$ cat src/rtl/fifo_wr_arbiter_pkg.sv
// Shared types and helpers for the FIFO write-port arbiter.
package fifo_arb_pkg;

    typedef enum logic [0:0] {
        ARB_IDLE  = 1'b0,
        ARB_GRANT = 1'b1
    } arb_state_t;

    function automatic int id_width(input int n);
        return (n > 1) ? $clog2(n) : 1;
    endfunction

endpackage

$ cat src/rtl/fifo_wr_arbiter_if.sv
// Requester handshake and FIFO write-port bundle; master = arbiter side.
interface fifo_wr_arbiter_if
    import fifo_arb_pkg::*;
#(
    parameter int NUM_REQ    = 4,
    parameter int DATA_WIDTH = 8
) ();
    localparam int ID_W = id_width(NUM_REQ);

    logic [NUM_REQ-1:0]            req_valid;
    logic [NUM_REQ*DATA_WIDTH-1:0] req_data;
    logic [NUM_REQ-1:0]            req_ready;
    logic                          fifo_full;
    logic                          fifo_w_en;
    logic [DATA_WIDTH-1:0]         fifo_data_in;
    logic                          grant_active;
    logic [ID_W-1:0]               grant_id;

    modport master (
        input  req_valid, req_data, fifo_full,
        output req_ready, fifo_w_en, fifo_data_in, grant_active, grant_id
    );

    modport slave (
        output req_valid, req_data, fifo_full,
        input  req_ready, fifo_w_en, fifo_data_in, grant_active, grant_id
    );
endinterface

$ cat src/rtl/fifo_wr_arbiter_rr_priority_pick.sv
// Rotating-priority encoder: first set request at or after i_ptr, wrapping.
module rr_priority_pick #(
    parameter int NUM_REQ = 4,
    parameter int ID_W    = 2
) (
    input  logic [NUM_REQ-1:0] i_req,
    input  logic [ID_W-1:0]    i_ptr,
    output logic               o_found,
    output logic [ID_W-1:0]    o_idx
);
    logic [ID_W-1:0] w_cand;

    function automatic logic [ID_W-1:0] f_rot(input logic [ID_W-1:0] base, input int ofs);
        int sum;
        sum = int'(base) + ofs;
        if (sum >= NUM_REQ) sum -= NUM_REQ;
        return ID_W'(sum);
    endfunction

    // Scan from farthest to nearest so the closest hit to i_ptr is assigned last.
    always_comb begin
        o_found = 1'b0;
        o_idx   = '0;
        w_cand  = '0;
        for (int k = NUM_REQ - 1; k >= 0; k--) begin
            w_cand = f_rot(i_ptr, k);
            if (i_req[w_cand]) begin
                o_found = 1'b1;
                o_idx   = w_cand;
            end
        end
    end
endmodule

$ cat src/rtl/fifo_wr_arbiter.sv
// Round-robin arbiter sharing one FIFO write port, with bounded bursts per grant.
module fifo_wr_arbiter
    import fifo_arb_pkg::*;
#(
    parameter int NUM_REQ    = 4,
    parameter int DATA_WIDTH = 8,
    parameter int MAX_BURST  = 4
) (
    input  logic             clk,
    input  logic             rst_n,
    fifo_wr_arbiter_if.master bus
);
    localparam int ID_W = id_width(NUM_REQ);
    localparam int BC_W = $clog2(MAX_BURST + 1);
    localparam logic [BC_W-1:0] LAST_BEAT = BC_W'(MAX_BURST - 1);
    localparam logic [ID_W-1:0] LAST_ID   = ID_W'(NUM_REQ - 1);

    arb_state_t            r_state, w_state_nxt;
    logic [ID_W-1:0]       r_grant_id, w_grant_id_nxt;
    logic [ID_W-1:0]       r_rr_ptr, w_rr_ptr_nxt;
    logic [BC_W-1:0]       r_beat_cnt, w_beat_cnt_nxt;
    logic [ID_W-1:0]       w_release_ptr, w_pick_ptr, w_pick_idx;
    logic                  w_active, w_beat, w_release, w_pick_found;
    logic [DATA_WIDTH-1:0] w_slice [NUM_REQ];

    for (genvar g = 0; g < NUM_REQ; g++) begin : g_slice
        assign w_slice[g] = bus.req_data[g*DATA_WIDTH +: DATA_WIDTH];
    end

    assign w_active      = (r_state == ARB_GRANT);
    assign w_beat        = w_active && !bus.fifo_full && bus.req_valid[r_grant_id];
    assign w_release     = w_active && ((w_beat && (r_beat_cnt == LAST_BEAT)) ||
                                        !bus.req_valid[r_grant_id]);
    assign w_release_ptr = (r_grant_id == LAST_ID) ? '0 : r_grant_id + 1'b1;
    // On release the next winner is chosen from the advanced pointer in the same cycle.
    assign w_pick_ptr    = w_active ? w_release_ptr : r_rr_ptr;

    rr_priority_pick #(
        .NUM_REQ (NUM_REQ),
        .ID_W    (ID_W)
    ) u_pick (
        .i_req   (bus.req_valid),
        .i_ptr   (w_pick_ptr),
        .o_found (w_pick_found),
        .o_idx   (w_pick_idx)
    );

    always_ff @(posedge clk or negedge rst_n) begin
        if (!rst_n) begin
            r_state    <= ARB_IDLE;
            r_grant_id <= '0;
            r_beat_cnt <= '0;
            r_rr_ptr   <= '0;
        end else begin
            r_state    <= w_state_nxt;
            r_grant_id <= w_grant_id_nxt;
            r_beat_cnt <= w_beat_cnt_nxt;
            r_rr_ptr   <= w_rr_ptr_nxt;
        end
    end

    always_comb begin
        w_state_nxt    = r_state;
        w_grant_id_nxt = r_grant_id;
        w_beat_cnt_nxt = r_beat_cnt;
        w_rr_ptr_nxt   = r_rr_ptr;
        case (r_state)
            ARB_IDLE: begin
                if (w_pick_found) begin
                    w_state_nxt    = ARB_GRANT;
                    w_grant_id_nxt = w_pick_idx;
                    w_beat_cnt_nxt = '0;
                end
            end
            ARB_GRANT: begin
                if (w_beat) w_beat_cnt_nxt = r_beat_cnt + 1'b1;
                if (w_release) begin
                    w_rr_ptr_nxt   = w_release_ptr;
                    w_beat_cnt_nxt = '0;
                    if (w_pick_found) w_grant_id_nxt = w_pick_idx;
                    else              w_state_nxt    = ARB_IDLE;
                end
            end
            default: w_state_nxt = ARB_IDLE;
        endcase
    end

    always_comb begin
        bus.req_ready = '0;
        if (w_active && !bus.fifo_full) bus.req_ready[r_grant_id] = 1'b1;
    end

    assign bus.fifo_w_en    = w_beat;
    assign bus.fifo_data_in = w_active ? w_slice[r_grant_id] : '0;
    assign bus.grant_active = w_active;
    assign bus.grant_id     = r_grant_id;
endmodule
$ cat src/flat_wrapper.sv
// flat-port wrapper written by rule: the top's interface ports become plain ports
module fifo_wr_arbiter_flat import fifo_arb_pkg::*;
#(
    parameter int NUM_REQ    = 4,
    parameter int DATA_WIDTH = 8,
    parameter int MAX_BURST  = 4
)
  (clk, rst_n, bus_req_valid, bus_req_data, bus_fifo_full, bus_req_ready, bus_fifo_w_en, bus_fifo_data_in, bus_grant_active, bus_grant_id);
  fifo_wr_arbiter_if #(.NUM_REQ(NUM_REQ), .DATA_WIDTH(DATA_WIDTH)) bus_i ();
  input  logic clk;
  input  logic rst_n;
  input wire logic [$bits(bus_i.req_valid)-1:0] bus_req_valid;
  input wire logic [$bits(bus_i.req_data)-1:0] bus_req_data;
  input wire logic [$bits(bus_i.fifo_full)-1:0] bus_fifo_full;
  output wire logic [$bits(bus_i.req_ready)-1:0] bus_req_ready;
  output wire logic [$bits(bus_i.fifo_w_en)-1:0] bus_fifo_w_en;
  output wire logic [$bits(bus_i.fifo_data_in)-1:0] bus_fifo_data_in;
  output wire logic [$bits(bus_i.grant_active)-1:0] bus_grant_active;
  output wire logic [$bits(bus_i.grant_id)-1:0] bus_grant_id;
  assign bus_i.req_valid = bus_req_valid;
  assign bus_i.req_data = bus_req_data;
  assign bus_i.fifo_full = bus_fifo_full;
  assign bus_req_ready = bus_i.req_ready;
  assign bus_fifo_w_en = bus_i.fifo_w_en;
  assign bus_fifo_data_in = bus_i.fifo_data_in;
  assign bus_grant_active = bus_i.grant_active;
  assign bus_grant_id = bus_i.grant_id;
  fifo_wr_arbiter #(.NUM_REQ(NUM_REQ), .DATA_WIDTH(DATA_WIDTH), .MAX_BURST(MAX_BURST)) u_core (.clk(clk), .rst_n(rst_n), .bus(bus_i));
endmodule
$ cat config.mk
export PLATFORM = asap7
export DESIGN_NAME = fifo_wr_arbiter_flat
export DESIGN_NICKNAME = d
export VERILOG_FILES = /design/src/rtl/fifo_wr_arbiter_pkg.sv /design/src/rtl/fifo_wr_arbiter_if.sv /design/src/rtl/fifo_wr_arbiter_rr_priority_pick.sv /design/src/rtl/fifo_wr_arbiter.sv /design/src/flat_wrapper.sv
export SDC_FILE = /design/constraint.sdc
export NUM_CORES = 1
export LEC_CHECK = 0
export ABC_AREA = 1
export BUFFER_PORTS_ARGS = -buffer_cell BUFx4_ASAP7_75t_R
export CAP_MARGIN = 20
export CORE_MARGIN = 3
export CORE_UTILIZATION = 30
export CORNER = TC
export DETAILED_ROUTE_END_ITERATION = 10
export SETUP_SLACK_MARGIN = 30.0
export SYNTH_ARGS = -nofsm -noshare
export SYNTH_HDL_FRONTEND = slang
export SYNTH_HIERARCHICAL = 1
export SYNTH_MINIMUM_KEEP_SIZE = 0
export SYNTH_SLANG_ARGS = --single-unit
$ cat constraint.sdc
# times in ps, capacitances in fF
create_clock -name clk -period 1180 [get_ports clk]
set_clock_uncertainty 20 [all_clocks]
set_input_delay 236 -clock clk [delete_from_list [all_inputs] [get_ports clk]]
set_output_delay 236 -clock clk [all_outputs]
set_load 5 [all_outputs]
## Yosys cells after proc, flatten, opt, wreduce, memory -nomap -nowiden

Index checks and enable logic that the tools add are counted.

| word-level totals | value |
|---|---|
| register bits | 8 |
| input bits | 39 |
| output and inout bits | 16 |

| cells by class | value |
|---|---|
| add/sub/neg operators | 9 |
| $lt $le $gt $ge | 11 |
| eq/ne operators | 5 |
| mux-type cells | 41 |
| bitwise logic cells | 2 |
| reduce and logical (&&, ||, !) cells | 10 |

Operators with widths:

| kind | count |
|---|---|
| two-way mux 2 bit | 12 |
| two-way mux 8 bit | 3 |
| binary-select mux 8 bit (select 2 bit) | 1 |
| less-than comparator 2 x 3 -> 1 bit (second input constant) | 5 |
| >= comparator 3 bit (second input constant) | 4 |
| two-way mux 1 bit | 12 |
| binary-select mux 1 bit (select 2 bit) | 5 |
| two-way mux 3 bit | 3 |
| subtractor 2 x 1 -> 2 bit (second input constant) | 4 |
| adder 2 x 2 -> 3 bit (second input constant) | 2 |
| one-hot mux 3 bit (2 select lines) | 1 |
| logical AND 1 bit | 5 |
| two-way mux 4 bit | 1 |
| != test 2 bit (second input constant) | 2 |
| one-hot mux 2 bit (2 select lines) | 1 |
| AND reduction 2 bit | 2 |
| adder 2 x 1 -> 3 bit (second input constant) | 1 |
| adder 3 x 1 -> 3 bit (second input constant) | 1 |
| equality test 3 x 2 -> 1 bit (second input constant) | 1 |
| >= comparator 2 x 3 -> 1 bit (second input constant) | 1 |
| != test 3 bit (second input constant) | 1 |
| NOT 2 -> 3 bit | 1 |
| adder 2 x 1 -> 2 bit (second input constant) | 1 |
| demux 1 bit (select 2 bit) | 1 |
| 6 further kinds | 7 |

## Longest topological paths before layout

| depth | value |
|---|---|
| depth after elaboration | 15 |
| mapped depth | 15 |
| depth with buffers taken out | 13 |

## By module

Netlist, hierarchy kept.

By module, submodules not included:

| module | times used | cells an instance | area each (µm²) |
|---|---|---|---|
| fifo_wr_arbiter | 1 | 113 | 13.778 |
| rr_priority_pick | 1 | 44 | 4.505 |

## Least setup slack after synthesis

No wires, ideal clock.

| path | value |
|---|---|
| path type | in2out |
| from | input port bus_req_valid[0] |
| to | output port bus_fifo_w_en |
| data arrival time | 298.1 ps |
| required time | 924.0 ps |
| path slack | 625.9 ps |
| stages | 3 |
| buffers on the path | 0 |
| cells stage by stage | NAND2x1 > AOI21x1 > OA21x2 |

| between the ends | value |
|---|---|
| cells in the longest elaborated chain, start to end | 3 |

RTL lines:

| element | RTL line | source |
|---|---|---|
| start, declared | flat_wrapper.sv:12 | `input wire logic [$bits(bus_i.req_valid)-1:0] bus_req_valid;` |
| binary-select mux 1 bit (select 2 bit) | fifo_wr_arbiter.sv:31 | `assign w_beat = w_active && !bus.fifo_full && bus.req_valid[r_grant_id];` |
| two-way mux 1 bit (not written as such) | fifo_wr_arbiter.sv:31 |  |
| logical AND 1 bit | fifo_wr_arbiter.sv:31 |  |
| end, declared | flat_wrapper.sv:16 | `output wire logic [$bits(bus_i.fifo_w_en)-1:0] bus_fifo_w_en;` |

No other way between the ends. The select of a mux whose other input is x is not followed.

## Worst setup path in the final report

Ends and elaborated chain as after synthesis.

==> flow_metrics.env <==
export IMPL_ctsHoldBuffers=0
export IMPL_rrSetupSlack_ps=664
export IMPL_syn_inst=157
export IMPL_min_delay_path_depth=2
export IMPL_critPathCaptureType="output pin"
export IMPL_drive_above_1_share_pct=43.1
export IMPL_hold_class="reg -> reg"
export IMPL_grt_overflow=0
export IMPL_first_pass_iters=4
export IMPL_clk_latency_ps=38
export IMPL_min_period_ps=615
export IMPL_cts_root_buf="BUFx2"
export IMPL_wl_um=524
export IMPL_worstSetupPathType="in -> out"
export IMPL_synth_cell_types=27
export IMPL_vdd_drop_max_uv=1040
export IMPL_place_congestion=0.515
export IMPL_fin_nets=257
export IMPL_die_height_um=13.8
export IMPL_pwr_density_cell_mw_per_mm2=6810
export IMPL_rows=28
export IMPL_grt_pass1_wl_um=784
export IMPL_start_kind="input port"
export IMPL_synth_seq_area_share_pct=16.6
export IMPL_worstPathMaxFanout=3
export IMPL_drc_errors=0
export IMPL_rsz0062_at_grt="false"
export IMPL_post_route_period_util_pct=52.1
export IMPL_maxSlewViolCount=0
export IMPL_start_util_pct=31.1
export IMPL_numCtsBuffers=3
export IMPL_postSynthAreaPerCell_um2=0.116
export IMPL_portBuffers=54
export IMPL_area_growth_syn_to_layout_pct=37.7
export IMPL_place_hpwl_um=458
export IMPL_maxCapViolCount=0
export IMPL_hold_start="u_core/r_rr_ptr[0]"
export IMPL_crit_required_ps=924
export IMPL_cts_resized=0
export IMPL_post_cts_setup_buffers=0
export IMPL_vias_per_cell=5.54
export IMPL_dieWidth_um=13.8
export IMPL_nFillCells=323
export IMPL_die_area_um2=191
export IMPL_num_vias=1506
export IMPL_ff2ff_path_depth=10
export IMPL_final_common_cell="BUFx4"
export IMPL_drt_iter0_markers=13
export IMPL_fmax_mhz=1630
export IMPL_drt_antenna_violating_nets=0
export IMPL_synth_area_um2=18.3
export IMPL_yosys_warnings=34
export IMPL_path_clk_slew_ps=15
export IMPL_grt_max_degree=17
export IMPL_r2r_end="u_core/r_beat_cnt[1]"
export IMPL_tightestPinTransition_ps=155
export IMPL_setup_viol=0
export IMPL_holdPathEnd="u_core/r_rr_ptr[0]"
export IMPL_wl_per_cell_um=1.93
export IMPL_final_cell_area_um2=25.2
export IMPL_num_antenna_cells=0
export IMPL_boundaryPins=55
export IMPL_status="finished, final reports clean"
export IMPL_cts_tree="done"
export IMPL_relSlewSlack_pct=51.7
export IMPL_cts_htree_levels=1
export IMPL_final_cell_mix="BUFx4, NAND2x1, INVx1, AO22x1, OAI21x1"
export IMPL_dpl_cell_area_um2=25.0
export IMPL_p_leak_nw=19.4
export IMPL_clkSinkCount=8
export IMPL_first_global_vias=1385
export IMPL_setup_tns_ps=0
export IMPL_max_clock_path_buffers=2
export IMPL_final_util_pct=42.8
export IMPL_worst_r2r_startpoint="u_core/bus.grant_active"
export IMPL_worstPathArrival_ps=359
export IMPL_hold_viol=0
export IMPL_synth_seq_cells=8
export IMPL_core_um2=58.8
export IMPL_grtUsageTotal_pct=3.23
worst max-delay path: stages:
cell	delay, ps
BUFx4	24
NAND2x1	16
AOI21x1	22
OA21x2	27
BUFx4	30
routing by layer:
metal	GRT usage, %	wire, µm
M6	0	0
M7	0	0
M5	1.66	34
M2	8.42	236
M3	4.19	177
M4	1.84	76
report_power, final:
| part | leakage (nW) | switching, mW | internal, mW |
|---|---|---|---|
| combinational | 17.9 | 0.0846 | 0.0609 |
| clock | 0.205 | 0.00270 | 0.00260 |
| sequential | 1.35 | 0.00770 | 0.0130 |
state kept, by name (all words and copies together), names as in the netlist:
| signal | flops |
|---|---|
| u_core/r_rr_ptr | 2 |
| u_core/r_beat_cnt | 3 |
| u_core/bus.grant_active | 1 |
| u_core/bus.grant_id | 2 |
through the flow:
step | hold WS, ps | power [mW] | std cells | worst slack, ps
6_report | 51.7 | 0.171 | 272 | 565
2_1_floorplan | 49.0 | 0.145 | 164 | 626
3_3_place_gp | 50.5 | 0.168 | 269 | 566
5_1_grt | 54.4 | 0.180 | 272 | 561
4_1_cts | 51.6 | 0.173 | 272 | 565
3_5_place_dp | 52.1 | 0.168 | 269 | 565
cell families after synthesis:
logic type,Yosys count,synth area share [%]
XOR/XNOR,3,2.71
AO/OA/AOI/OAI,52,32.9
buffers and inverters,29,11.6
other,1,0.239
AND/OR/NAND/NOR,64,36.0
flip-flops,8,16.6
cells in the mapped netlist:
| master | number | share of area [%] |
|---|---|---|
| NOR3x1 | 3 | 2.6 |
| XNOR2x2 | 1 | 0.88 |
| INVx1 | 19 | 4.5 |
| INVx4 | 1 | 0.48 |
| INVx3 | 1 | 0.40 |
| NAND2x2 | 10 | 8.0 |
| AO22x1 | 16 | 11 |
| NOR2x1 | 14 | 6.7 |
| BUFx3 | 2 | 0.96 |
| XOR2x2 | 1 | 0.88 |
| AND2x2 | 8 | 3.8 |
| INVx11 | 1 | 1.0 |
| AND2x4 | 1 | 0.80 |
| BUFx2 | 1 | 0.40 |
| AOI21x1 | 7 | 4.5 |
| XNOR2x1 | 1 | 0.96 |
| OAI21x1 | 15 | 9.6 |
| NAND2x1 | 26 | 12 |
| INVx2 | 1 | 0.32 |
| AO21x1 | 5 | 2.4 |
| BUFx12f | 2 | 2.9 |
| TIEHIx1 | 1 | 0.24 |
| OR5x2 | 1 | 0.72 |
| OA21x2 | 9 | 5.0 |
| DFFASRHQNx1 | 8 | 17 |
| INVx5 | 1 | 0.56 |
| NAND3x1 | 1 | 0.88 |
worst max path at each step:
stage,end,startpoint,slack (ps),cells after the start
after floorplan,bus_fifo_w_en,bus_req_valid[0],626,3
after global placement,bus_fifo_w_en,bus_req_valid[0],566,5
after detailed placement,bus_fifo_w_en,bus_req_valid[0],565,5
after CTS,bus_fifo_w_en,bus_req_valid[0],565,5
after global routing,bus_fifo_w_en,bus_req_valid[0],561,5
final,bus_fifo_w_en,bus_req_valid[0],565,5
final cells by class:
| cell class | count | area (µm²) | share of cell area (%) |
|---|---|---|---|
| clock buffer | 3 | 0.219 | 0.869 |
| sequential | 8 | 3.03 | 12.0 |
| timing repair buffer | 54 | 5.51 | 21.9 |
| multi-input combinational | 119 | 13.1 | 52.0 |
| tap | 56 | 1.63 | 6.49 |
| inverter | 24 | 1.34 | 5.33 |
| tie | 8 | 0.350 | 1.39 |
Power figures use the tool's default switching activity.
